[config.mk]
export PLATFORM = asap7
export DESIGN_NAME = sine_range_reduce
export DESIGN_NICKNAME = d
export VERILOG_FILES = /design/src/rtl/sine_pkg.sv /design/src/rtl/sine_rr_fold.sv /design/src/rtl/sine_range_reduce.sv
export SDC_FILE = /design/constraint.sdc
export NUM_CORES = 1
export LEC_CHECK = 0
export ABC_CLOCK_PERIOD_IN_PS = 795
export BUFFER_PORTS_ARGS = -buffer_cell BUFx2_ASAP7_75t_R
export CAP_MARGIN = 15
export CORE_UTILIZATION = 30
export CORNER = BC
export DETAILED_ROUTE_END_ITERATION = 10
export GPL_ROUTABILITY_DRIVEN = 0
export PLACE_DENSITY = 0.54
export RECOVER_POWER = 100
export SETUP_SLACK_MARGIN = 40.0
export SKIP_LAST_GASP = 1
export SYNTH_ARGS = -nofsm -noshare
export SYNTH_HDL_FRONTEND = slang
export SYNTH_HIERARCHICAL = 1
export SYNTH_MINIMUM_KEEP_SIZE = 0
export SYNTH_SLANG_ARGS = --single-unit
[constraint.sdc]
# times in ps, capacitances in fF
create_clock -name clk_rr_i -period 795 [get_ports clk_rr_i]
set_input_delay 39.75 -clock clk_rr_i [delete_from_list [all_inputs] [get_ports clk_rr_i]]
set_output_delay 39.75 -clock clk_rr_i [all_outputs]
set_load 5 [all_outputs]
[src/rtl/sine_pkg.sv]
// Shared Q4.8 constants and FSM states for the sine range reducer and Taylor shell.
package sine_pkg;

  localparam int Q_INT  = 4;
  localparam int Q_FRAC = 8;
  localparam int Q_W    = Q_INT + Q_FRAC;
  localparam int ACC_W  = Q_W + 1;

  localparam logic [ACC_W-1:0] TWO_PI  = 13'd1608;
  localparam logic [ACC_W-1:0] PI      = 13'd804;
  localparam logic [ACC_W-1:0] HALF_PI = 13'd402;

  typedef enum logic [1:0] {
    IDLE,
    REDUCE,
    FOLD,
    DONE
  } rr_state_t;

endpackage

[src/rtl/sine_rr_fold.sv]
// Folds an angle in [0, 2pi) onto [0, pi/2] plus a negate flag.
module sine_rr_fold
  import sine_pkg::*;
(
  input  logic [ACC_W-1:0] acc,
  output logic [Q_W-1:0]   x_fold,
  output logic             neg_fold
);

  logic [ACC_W-1:0] a;

  always_comb begin
    neg_fold = (acc >= PI);
    a        = neg_fold ? acc - PI : acc;
    // mirror about pi/2; exactly pi/2 stays put
    x_fold   = (a > HALF_PI) ? Q_W'(PI - a) : Q_W'(a);
  end

endmodule

[src/rtl/sine_range_reduce.sv]
// Iterative argument reduction to [0, pi/2] with sign flag.
// Define SINE_RR_COS_EN to add cos_rr_i (pre-offset by pi/2).
module sine_range_reduce
  import sine_pkg::*;
#(
  parameter int INT_BITS_I = 12
) (
  input  logic                  clk_rr_i,
  input  logic                  srst_rr_i,
  input  logic [INT_BITS_I-1:0] x_rr_i,
  input  logic                  valid_rr_i,
`ifdef SINE_RR_COS_EN
  input  logic                  cos_rr_i,
`endif
  output logic                  ready_rr_o,
  output logic [INT_BITS_I-1:0] x_rr_o,
  output logic                  neg_rr_o,
  output logic                  valid_rr_o,
  input  logic                  ready_rr_i
);

  rr_state_t        state_q, state_d;
  logic [ACC_W-1:0] acc_q, acc_d;
  logic             neg_q, neg_d;
  logic [ACC_W-1:0] load;
  logic [Q_W-1:0]   fold_x;
  logic             fold_neg;

`ifdef SINE_RR_COS_EN
  assign load = ACC_W'(x_rr_i) + (cos_rr_i ? HALF_PI : '0);
`else
  assign load = ACC_W'(x_rr_i);
`endif

  sine_rr_fold u_fold (
    .acc      (acc_q),
    .x_fold   (fold_x),
    .neg_fold (fold_neg)
  );

  always_ff @(posedge clk_rr_i) begin
    if (srst_rr_i) begin
      state_q <= IDLE;
      acc_q   <= '0;
      neg_q   <= 1'b0;
    end else begin
      state_q <= state_d;
      acc_q   <= acc_d;
      neg_q   <= neg_d;
    end
  end

  always_comb begin
    state_d = state_q;
    acc_d   = acc_q;
    neg_d   = neg_q;
    unique case (state_q)
      IDLE: begin
        if (valid_rr_i) begin
          acc_d   = load;
          neg_d   = 1'b0;
          state_d = REDUCE;
        end
      end
      REDUCE: begin
        if (acc_q >= TWO_PI) acc_d = acc_q - TWO_PI;
        else                 state_d = FOLD;
      end
      FOLD: begin
        acc_d   = ACC_W'(fold_x);
        neg_d   = fold_neg;
        state_d = DONE;
      end
      DONE: begin
        if (ready_rr_i) state_d = IDLE;
      end
      default: state_d = IDLE;
    endcase
  end

  assign ready_rr_o = (state_q == IDLE);
  assign valid_rr_o = (state_q == DONE);
  assign x_rr_o     = acc_q[INT_BITS_I-1:0];
  assign neg_rr_o   = neg_q;

endmodule

Word level (Yosys, flattened, before mapping):

Cells that the tools add are included.

* add/sub/neg operators: 3
* order comparisons: 3
* equal/unequal tests: 7
* mux-type cells: 11
* reductions and logical operators: 6

Operator list (count)
* $mux W13: 3
* $pmux W13 S3: 1
* $ge A13 B10 Y1 const B: 1
* $ge A13 B11 Y1 const B: 1
* $gt A13 B9 Y1 const B: 1
* $sub A13 B10 Y13 const B: 1
* $sub A13 B11 Y13 const B: 1
* $mux W12: 1
* $sub A10 B12 Y12 const A: 1
* $pmux W2 S4: 1
* $mux W2: 3
* $ne A2 B2 Y1 const B: 3
* $reduce_and A3 Y1: 2
* $eq A2 B2 Y1 const B: 2
* $reduce_bool A3 Y1: 1
* $eq A2 B1 Y1 const B: 1
* $logic_not A2 Y1: 1
* $ne A2 B1 Y1 const B: 1
* $pmux W1 S2: 1
* $reduce_and A2 Y1: 1
* $reduce_bool A2 Y1: 1
* $mux W1: 1

* register bits: 16
* input bits: 16
* output and inout port bits: 15
* word-level logic and storage cells: 33

Logic depth before layout (Yosys ltp):

Gate-level depths: netlist of run 1.

* depth in word-level cells: 5
* mapped depth: 16
* mapped depth without buffers: 13

Cells and area by module:

The synthesis of run 1 kept the hierarchy.

By module, submodules not included
* sine_range_reduce: instances 1, cells an instance 153, area each 17.948 µm², sequential area each 4.666 µm²
* sine_rr_fold: instances 1, cells an instance 109, area each 11.766 µm², sequential area each 0.000 µm²

Least setup slack after synthesis of run 1:

OpenSTA, ideal clock, no wires.

* path type: register -> register
* start: register acc_q[10]
* end: register acc_q[4]
* library setup time: 10.2 ps
* arrival time: 329.8 ps
* required time: 784.8 ps
* slack: 455.1 ps
* cell stages (with the launch flop): 15
* buffers on the path: 2
* period minus slack after synthesis: 339.9 ps
* cell sequence: DFFHQNx1 INVx1 BUFx6f OR5x1 OA221x2 XNOR2x1 OR3x1 AO21x1 BUFx6f AO22x1 XOR2x2 AND2x2 AO21x1 AO221x1 OA211x2

* longest elaborated chain between the ends: 5
* elaborated cells between the ends (all ways): 10
* those cells by class: 2 x add/sub; 3 x order compare; 1 x eq/ne; 3 x mux; 1 x reduce/logical

Ends and longest elaborated chain
* from (decl): line sine_range_reduce.sv:23 `logic [ACC_W-1:0] acc_q, acc_d;`
* from (signal assigned): line sine_range_reduce.sv:44 `acc_q <= '0;`
* from (signal assigned): line sine_range_reduce.sv:48 `acc_q <= acc_d;`
* $sub A13 B10 Y13 or $ge A13 B10 Y1 (tied branches): line sine_rr_fold.sv:14, sine_rr_fold.sv:13
* $mux W13 (*): line sine_rr_fold.sv:14 `a = neg_fold ? acc - PI : acc;`
* $gt A13 B9 Y1 or $sub A10 B12 Y12 (tied branches): line sine_rr_fold.sv:16 `x_fold = (a > HALF_PI) ? Q_W'(PI - a) : Q_W'(a);`
* $mux W12 (*): line sine_rr_fold.sv:16
* via fold_x[4]: line sine_range_reduce.sv:26 `logic [Q_W-1:0] fold_x;`
* $pmux W13 S3 (*): line sine_range_reduce.sv:57 `unique case (state_q)`

Mark *: on every way through the listed nets, which the timed path passes. The rest lies on a longest branch.
A chain may end at the register's enable or synchronous reset.

Final worst setup path of run 1:

* start: register acc_q[3]
* end: register acc_q[6]

* longest elaborated chain between the ends: 5
* elaborated cells between the ends (all ways): 12
* those cells by class: 3 x add/sub; 3 x order compare; 1 x eq/ne; 4 x mux; 1 x reduce/logical

Ends and longest elaborated chain (line)
* $sub A13 B10 Y13 or $ge A13 B10 Y1 (tied branches): sine_rr_fold.sv:14, sine_rr_fold.sv:13
* $mux W13 (*): sine_rr_fold.sv:14
* $sub A10 B12 Y12 or $gt A13 B9 Y1 (tied branches): sine_rr_fold.sv:16
* $mux W12 (*): sine_rr_fold.sv:16
* via fold_x[6]: sine_range_reduce.sv:26
* $pmux W13 S3 (*): sine_range_reduce.sv:57

Mark *: on every way through the listed nets, which the timed path passes. The rest lies on a longest branch. The select of a mux whose other input is x is not followed.

==> impl_metrics.sql, run 1 <==
INSERT INTO impl_metrics (metric_group, metric, value, unit) VALUES
('cts', 'holdBufCountCts', '0', ''),
('cts', 'cts_root_buffer', 'BUFx2_ASAP7_75t_R', ''),
('logic_synthesis', 'ys_types', '35', ''),
('logic_synthesis', 'yosys.area.top_type_share', '15.70', '%'),
('critical_path', 'crit_path_cell_trace', 'INVx1, OA31x2, AO21x1, AO21x1, NOR3x1, AO21x1, XNOR2x2, AND2x2, AO21x1, AOI22x1, OA211x2, AOI211x1', ''),
('placement', 'post-place-ws', '426.6', 'ps'),
('logic_synthesis', 'syn-cell-area', '29.71', 'um^2'),
('cts', 'cts_clk_pin_slew_worst_paths', '24', 'ps'),
('cts', 'cts-buffers-inserted', '3', ''),
('placement', 'placement.cell_area', '31.68', 'um^2'),
('drt', 'detail_route.drc_violations', '0', ''),
('floorplan', 'placementRows', '36', ''),
('timing', 'worst_slew_pin_slew', '104.0', 'ps'),
('floorplan', 'die_width', '11.95', 'um'),
('power_and_ir_drop', 'seq_power_share', '18.8', '%'),
('critical_path', 'critical-path-max-stage-delay', '56', 'ps'),
('power_and_ir_drop', 'peakVddDrop', '0.001477', 'V'),
('timing', 'achievable-frequency', '2.691', 'GHz'),
('timing', 'slew_headroom', '67.50', '%'),
('flow_run', 'max_cap_viol_count', '0', ''),
('timing', 'fin_crit_sh', '46.75', '%'),
('global_routing', 'first_global_vias', '2145', ''),
('cells_and_area', 'layout.filler_cells', '470', ''),
('timing', 'timing_max_transition_violations_final', '0', ''),
('timing', 'worst_clock_skew', '2.868', 'ps'),
('logic_synthesis', 'synthTopCellsByArea', 'DFFHQNx1_ASAP7_75t_R, AO21x1_ASAP7_75t_R, AOI211x1_ASAP7_75t_R, AND2x2_ASAP7_75t_R, XNOR2x2_ASAP7_75t_R', ''),
('critical_path', 'r2r.worst_path.cells', '12', ''),
('timing', 'finalHoldViolations', '0', ''),
('floorplan', 'initial_core_util', '30.94', '%'),
('critical_path', 'cp_delay_by_family_top', 'compound AO/OA/AOI/OAI gates', ''),
('power_and_ir_drop', 'sw_frac_of_total', '44.68', '%'),
('run_status', 'run_status', 'finished clean', ''),
('cts', 'htree_num_levels', '1', ''),
('cts', 'number_of_buffers_inserted_by_post_cts_setup_repair', '0', ''),
('worst_hold_path', 'cell_depth_of_the_worst_min_delay_path', '2', ''),
('logic_synthesis', 'syn_inst', '262', ''),
('logic_synthesis', 'ys.flop_type', 'DFFHQNx1_ASAP7_75t_R', ''),
('power_and_ir_drop', 'p_switching', '116.0', 'uW'),
('drt', 'm4_length', '48', 'um'),
('placement', 'port_buffers', '30', ''),
('cells_and_area', 'final-instance-count-excl-fill', '340', ''),
('drt', 'detail_route.wl_per_cell', '1.941', 'um'),
('drt', 'dr.pass1.iters', '4', ''),
('power_and_ir_drop', 'power_leakage', '19.47', 'nW'),
('drt', 'drt-vias-per-instance', '6.841', ''),
('critical_path', 'timing.rr.end', 'acc_q[6]$_SDFFE_PP0P_', ''),
('cts', 'worst_skew_pair.late_latency', '34', 'ps'),
('cells_and_area', 'num-nets-final', '285', ''),
('logic_synthesis', 'async_reset_ff_share', '0', '%'),
('floorplan', 'ios', '31', ''),
('cells_and_area', 'drive_above_1_share', '40.67', '%'),
('logic_synthesis', 'synth-seq-area-share', '15.70', '%'),
('critical_path', 'worst-setup-path-type', 'flop to flop', ''),
('critical_path', 'critical_path_arrival', '394', 'ps'),
('floorplan', 'fp.dieH', '11.95', 'um'),
('timing', 'final_period_demand_of_the_worst_path', '371.7', 'ps'),
('critical_path', 'reg2reg_slack', '423', 'ps'),
('global_routing', 'grt_pass1_wl', '1049', 'um'),
('logic_synthesis', 'synth_nets', '278', ''),
('cells_and_area', 'antennaDiodeCount', '0', ''),
('critical_path', 'critical-path-top-cell-by-count', 'AO21x1_ASAP7_75t_R', ''),
('cts', 'maximum_buffer_depth_of_the_clock_tree', '2', ''),
('global_routing', 'grt-ovfl-total', '0', ''),
('power_and_ir_drop', 'clkPwrFrac', '7.4', '%'),
('cts', 'clock-sinks', '16', ''),
('timing', 'setup_total_negative_slack', '0', 'ps'),
('drt', 'm3_wire_length', '314', 'um'),
('critical_path', 'worstPathBufferInverterCount', '1', ''),
('drt', 'dr_total_vias', '2326', ''),
('logic_synthesis', 'ys.warnings.count', '33', ''),
('cts', 'tritoncts', 'built', '');
-- worst reg2reg max path: stages, from the launching register on --
cell and delay [ps]:
DFFHQNx1_ASAP7_75t_R 56, INVx1_ASAP7_75t_R 37, OA31x2_ASAP7_75t_R 47, AO21x1_ASAP7_75t_R 29, AO21x1_ASAP7_75t_R 27, NOR3x1_ASAP7_75t_R 37, AO21x1_ASAP7_75t_R 28, XNOR2x2_ASAP7_75t_R 21
AND2x2_ASAP7_75t_R 14, AO21x1_ASAP7_75t_R 13, AOI22x1_ASAP7_75t_R 9, OA211x2_ASAP7_75t_R 31, AOI211x1_ASAP7_75t_R 11
-- layer usage --
layer  share of wire, %  track usage (%)
M5                  3.0            1.370
M7                    0                0
M2                   42            13.75
M6                    0                0
M4                  7.3            1.150
M3                   48            11.40
-- flip-flops by register name, indices dropped and copies added, names as in the netlist --
signal and count:
acc_q 13, state_q 2, neg_rr_o 1
-- area by class of cell --
type                       count  area (um^2)  share of cell area, %
multi-input combinational    185        21.29                  66.48
sequential                    16        4.666                  14.57
tap                           72        2.100                  6.557
clock buffer                   4       0.3353                  1.047
timing repair buffer          30        2.187                  6.831
inverter                      33        1.443                  4.508
-- cell usage after synthesis (all sizes together) (5+ instances only) --
cell and number:
AO32 7, OR3 7, DFFHQN 16, NOR2 8, INV 33, OA21 9
AND3 6, OR2 9, AO21 27, AOI211 11, NAND2 14, OA211 15
AO221 5, XNOR2 12, BUF 28, AND2 21
-- power groups by stage --
| stage | logic [mW] | registers [mW] | clock network (mW) |
|---|---|---|---|
| final | 0.192 | 0.0487 | 0.0192 |
| after global routing | 0.201 | 0.0492 | 0.0199 |
| after CTS | 0.193 | 0.0486 | 0.0191 |
| after detailed placement | 0.192 | 0.0498 | 0 |
| after global placement | 0.192 | 0.0499 | 0 |
| after floorplan | 0.186 | 0.0465 | 0 |
-- worst max path at each step --
stage | from | to | cells after the start
floorplan | acc_q[10]$_SDFFE_PP0P_ | acc_q[4]$_SDFFE_PP0P_ | 14
global placement | acc_q[10]$_SDFFE_PP0P_ | acc_q[4]$_SDFFE_PP0P_ | 12
detailed placement | acc_q[10]$_SDFFE_PP0P_ | acc_q[4]$_SDFFE_PP0P_ | 12
CTS | acc_q[3]$_SDFFE_PP0P_ | acc_q[6]$_SDFFE_PP0P_ | 12
global route | acc_q[3]$_SDFFE_PP0P_ | acc_q[6]$_SDFFE_PP0P_ | 12
finish | acc_q[3]$_SDFFE_PP0P_ | acc_q[6]$_SDFFE_PP0P_ | 12
-- through the flow --
| stage | hold slack (ps) | total power [mW] | utilization (%) |
|---|---|---|---|
| detailed placement | 40.98 | 0.2420 | 32.98 |
| finish | 23.33 | 0.2598 | 33.33 |
| global placement | 40.72 | 0.2418 | 32.98 |
| CTS | 23.97 | 0.2603 | 33.33 |
| global route | 25.24 | 0.2699 | 33.33 |
| floorplan | 39.07 | 0.2323 | - |
-- cells by family (layout without fill, tap and decap cells) --
| logic type | after synthesis | count (layout) | share of synthesized area [%] |
|---|---|---|---|
| AO/OA/AOI/OAI | 95 | 95 | 39.50 |
| AND/OR/NAND/NOR | 74 | 74 | 23.45 |
| buffers and inverters | 61 | 67 | 12.66 |
| XOR/XNOR | 16 | 16 | 8.685 |
| flip-flops | 16 | 16 | 15.70 |
Note: power is estimated with default switching activity, not from simulation.
==> run 2, diff against run 1 <==
Settings changed: ABC_CLOCK_PERIOD_IN_PS 795 to 370.
Clock period 795 ps to 370 ps, I/O delays scaled along.
==> run 2 against run 1 <==
Net effect: clock power grew 68%; routed wire length grew 5.3%; first-iteration DRC count shrank 32%; combinational power grew 130%; largest cell class unchanged.
==> impl_metrics.sql, run 2 (synthesis results as in run 1) <==
INSERT INTO impl_metrics (metric_group, metric, value, unit) VALUES
('power_and_ir_drop', 'total_power', '573.2', 'uW'),
('critical_path', 'crit_path_cell_trace', 'INVx1, OA31x2, AO21x1, AO21x1, NOR3x1, AO21x1, XNOR2x2, AND2x2, AO21x1, AOI22x1, OA211x2, AOI211x1', ''),
('power_and_ir_drop', 'power_leakage', '20.89', 'nW'),
('drt', 'ant_nets', '0', ''),
('cells_and_area', 'layout.filler_cells', '503', ''),
('cts', 'cts_root_buffer', 'BUFx2_ASAP7_75t_R', ''),
('drt', 'drt-vias-per-instance', '6.776', ''),
('drt', 'routed_wl', '695', 'um'),
('floorplan', 'core_region_area', '96.05', 'um^2'),
('timing', 'setup_repair_after_global_routing_missed_its_margin', 'false', ''),
('global_routing', 'grt-ovfl-total', '0', ''),
('critical_path', 'critical-path-top-cell-by-count', 'AO21x1_ASAP7_75t_R', ''),
('placement', 'port_buffers', '30', ''),
('floorplan', 'placementRows', '36', ''),
('placement', 'post-place-ws', '21.94', 'ps'),
('critical_path', 'critical-path-max-stage-delay', '53', 'ps'),
('cts', 'htree_num_levels', '1', ''),
('cells_and_area', 'area.sequential', '4.680', 'um^2'),
('flow_run', 'max_cap_viol_count', '0', ''),
('timing', 'worst_clock_skew', '2.930', 'ps'),
('critical_path', 'worst_ep_required_time', '392', 'ps'),
('floorplan', 'area_enclosed_by_the_die_boundary', '142.9', 'um^2'),
('critical_path', 'slowest_stage', 'DFFHQNx1_ASAP7_75t_R', ''),
('timing', 'finalSetupViolations', '0', ''),
('worst_hold_path', 'cell_depth_of_the_worst_min_delay_path', '2', ''),
('global_routing', 'grt_pass1_wl', '1084', 'um'),
('critical_path', 'worst-setup-path-type', 'flop to flop', ''),
('floorplan', 'fp.dieH', '11.95', 'um'),
('worst_hold_path', 'timing.hold.worst.class', 'input port to flop', ''),
('cts', 'tritoncts', 'built', ''),
('global_routing', 'first_global_vias', '2180', ''),
('cells_and_area', 'largest_register_ffs', '13', ''),
('timing', 'finalHoldViolations', '0', ''),
('timing', 'slew_headroom', '75.59', '%'),
('drt', 'detail_route.wl_per_cell', '1.947', 'um'),
('cells_and_area', 'multiInputGateArea', '21.61', 'um^2'),
('cells_and_area', 'mostFrequentLayoutCells', 'BUFx2_ASAP7_75t_R, INVx1_ASAP7_75t_R, AO21x1_ASAP7_75t_R', ''),
('global_routing', 'largest_net_degree_at_the_start_of_global_routing', '18', ''),
('floorplan', 'initial_core_util', '30.94', '%'),
('cts', 'holdBufCountCts', '0', ''),
('cells_and_area', 'regMostFlops', 'acc_q', ''),
('critical_path', 'critical_path_arrival', '357', 'ps'),
('timing', 'final_period_demand_of_the_worst_path', '335.1', 'ps'),
('run_status', 'run_status', 'finished clean', ''),
('floorplan', 'die_width', '11.95', 'um'),
('drt', 'initialDrtViolationCount', '41', ''),
('power_and_ir_drop', 'peakVddDrop', '0.003125', 'V'),
('drt', 'dr.pass1.iters', '4', ''),
('cells_and_area', 'syn2layout_area_growth', '12.95', '%'),
('cts', 'cts-buffers-inserted', '3', ''),
('cts', 'clock-sinks', '16', ''),
('critical_path', 'start_kind', 'flop', ''),
('drt', 'wirelength_m2', '284', 'um'),
('drt', 'detail_route.drc_violations', '0', ''),
('floorplan', 'ios', '31', ''),
('critical_path', 'r2r.worst_path.cells', '12', ''),
('cells_and_area', 'layout_commonest_cell', 'BUFx2_ASAP7_75t_R', ''),
('timing', 'timing_max_transition_violations_final', '0', ''),
('critical_path', 'endpoint_kind', 'flop', ''),
('cts', 'cts_clk_pin_slew_worst_paths', '22', 'ps'),
('cells_and_area', 'drive_above_1_share', '45.26', '%'),
('cts', 'maximum_buffer_depth_of_the_clock_tree', '2', ''),
('cells_and_area', 'antennaDiodeCount', '0', ''),
('global_routing', 'globalRouteTotalUtil', '5.934', '%'),
('timing', 'fin_crit_sh', '90.57', '%'),
('critical_path', 'critPathMaxFanout', '11', ''),
('cells_and_area', 'num-nets-final', '303', ''),
('drt', 'dr_total_vias', '2419', ''),
('cts', 'worst_skew_pair.late_latency', '33', 'ps'),
('timing', 'setup_total_negative_slack', '0', 'ps'),
('drt', 'm4_length', '49', 'um'),
('timing', 'finalWorstSetupSlack', '34.90', 'ps'),
('power_and_ir_drop', 'power.density_cell_area', '17080', 'nW/um^2'),
('placement', 'place_hpwl', '526.2', 'um'),
('timing', 'achievable-frequency', '2.984', 'GHz'),
('drt', 'm3_wire_length', '341', 'um'),
('timing', 'worst_slew_pin_slew', '78.10', 'ps');
==> run 2: cell types whose count changed in the layout (fill, tap and decap cells not counted), sizes merged <==
cell  delta
OA31     +1
OR3      +1
BUF     +15
==> run 2: timing repair <==
action	4_1_cts	5_1_grt
endpoints found under the setup margin	7	7
gates resized for setup	3	6
gates cloned	1	1
setup buffers	2	3
pin swaps	0	4
==> run 2: layer usage <==
metal,vias up,share of wire [%],GRT usage (%)
M7,-,0,0
M3,98,49,12.04
M5,0,2.9,1.310
M2,1334,41,14.49
M1,964,-,-
M6,0,0,0
M4,23,7.1,0.8628
==> run 2: final timing paths <==
kind	start	end	slack, ps
max reg2reg	acc_q[3]$_SDFFE_PP0P_	acc_q[6]$_SDFFE_PP0P_	35
max	acc_q[3]$_SDFFE_PP0P_	acc_q[6]$_SDFFE_PP0P_	35
min	srst_rr_i	acc_q[11]$_SDFFE_PP0P_	4
min reg2reg	acc_q[1]$_SDFFE_PP0P_	acc_q[1]$_SDFFE_PP0P_	41
==> run 2: critical path: cells and delay by family (launching register included) <==
kind                   cells  cell delay (ps)
AND/OR/NAND/NOR            2               49
buffers and inverters      1               23
AO/OA/AOI/OAI              8              175
XOR/XNOR                   1               20
flip-flops                 1               53
==> run 2: area by class of cell <==
| class | instances | area share, % |
|---|---|---|
| multi-input cells | 187 | 64.38 |
| flip-flops and latches | 16 | 13.94 |
| repair buffers | 46 | 10.38 |
| well taps | 72 | 6.255 |
| inverters | 33 | 4.387 |
| clock buffers | 3 | 0.6516 |
==> run 2: stage by stage <==
stage	cell area [um^2]	instances	util (%)	hold slack (ps)
2_1_floorplan	29.82	262	-	29.47
3_3_place_gp	32.67	347	34.02	40.53
6_report	33.56	357	34.94	4.018
3_5_place_dp	32.67	347	34.02	40.37
5_1_grt	33.56	357	34.94	4.536
4_1_cts	33.45	353	34.82	3.813
==> run 2: where the power goes <==
group	total, mW	internal, mW	switching [mW]	leakage (nW)
sequential	0.0981	0.0845	0.0135	2.62
clock	0.0322	0.0111	0.0211	0.130
combinational	0.443	0.223	0.220	18.1
total	0.573	0.319	0.254	20.9
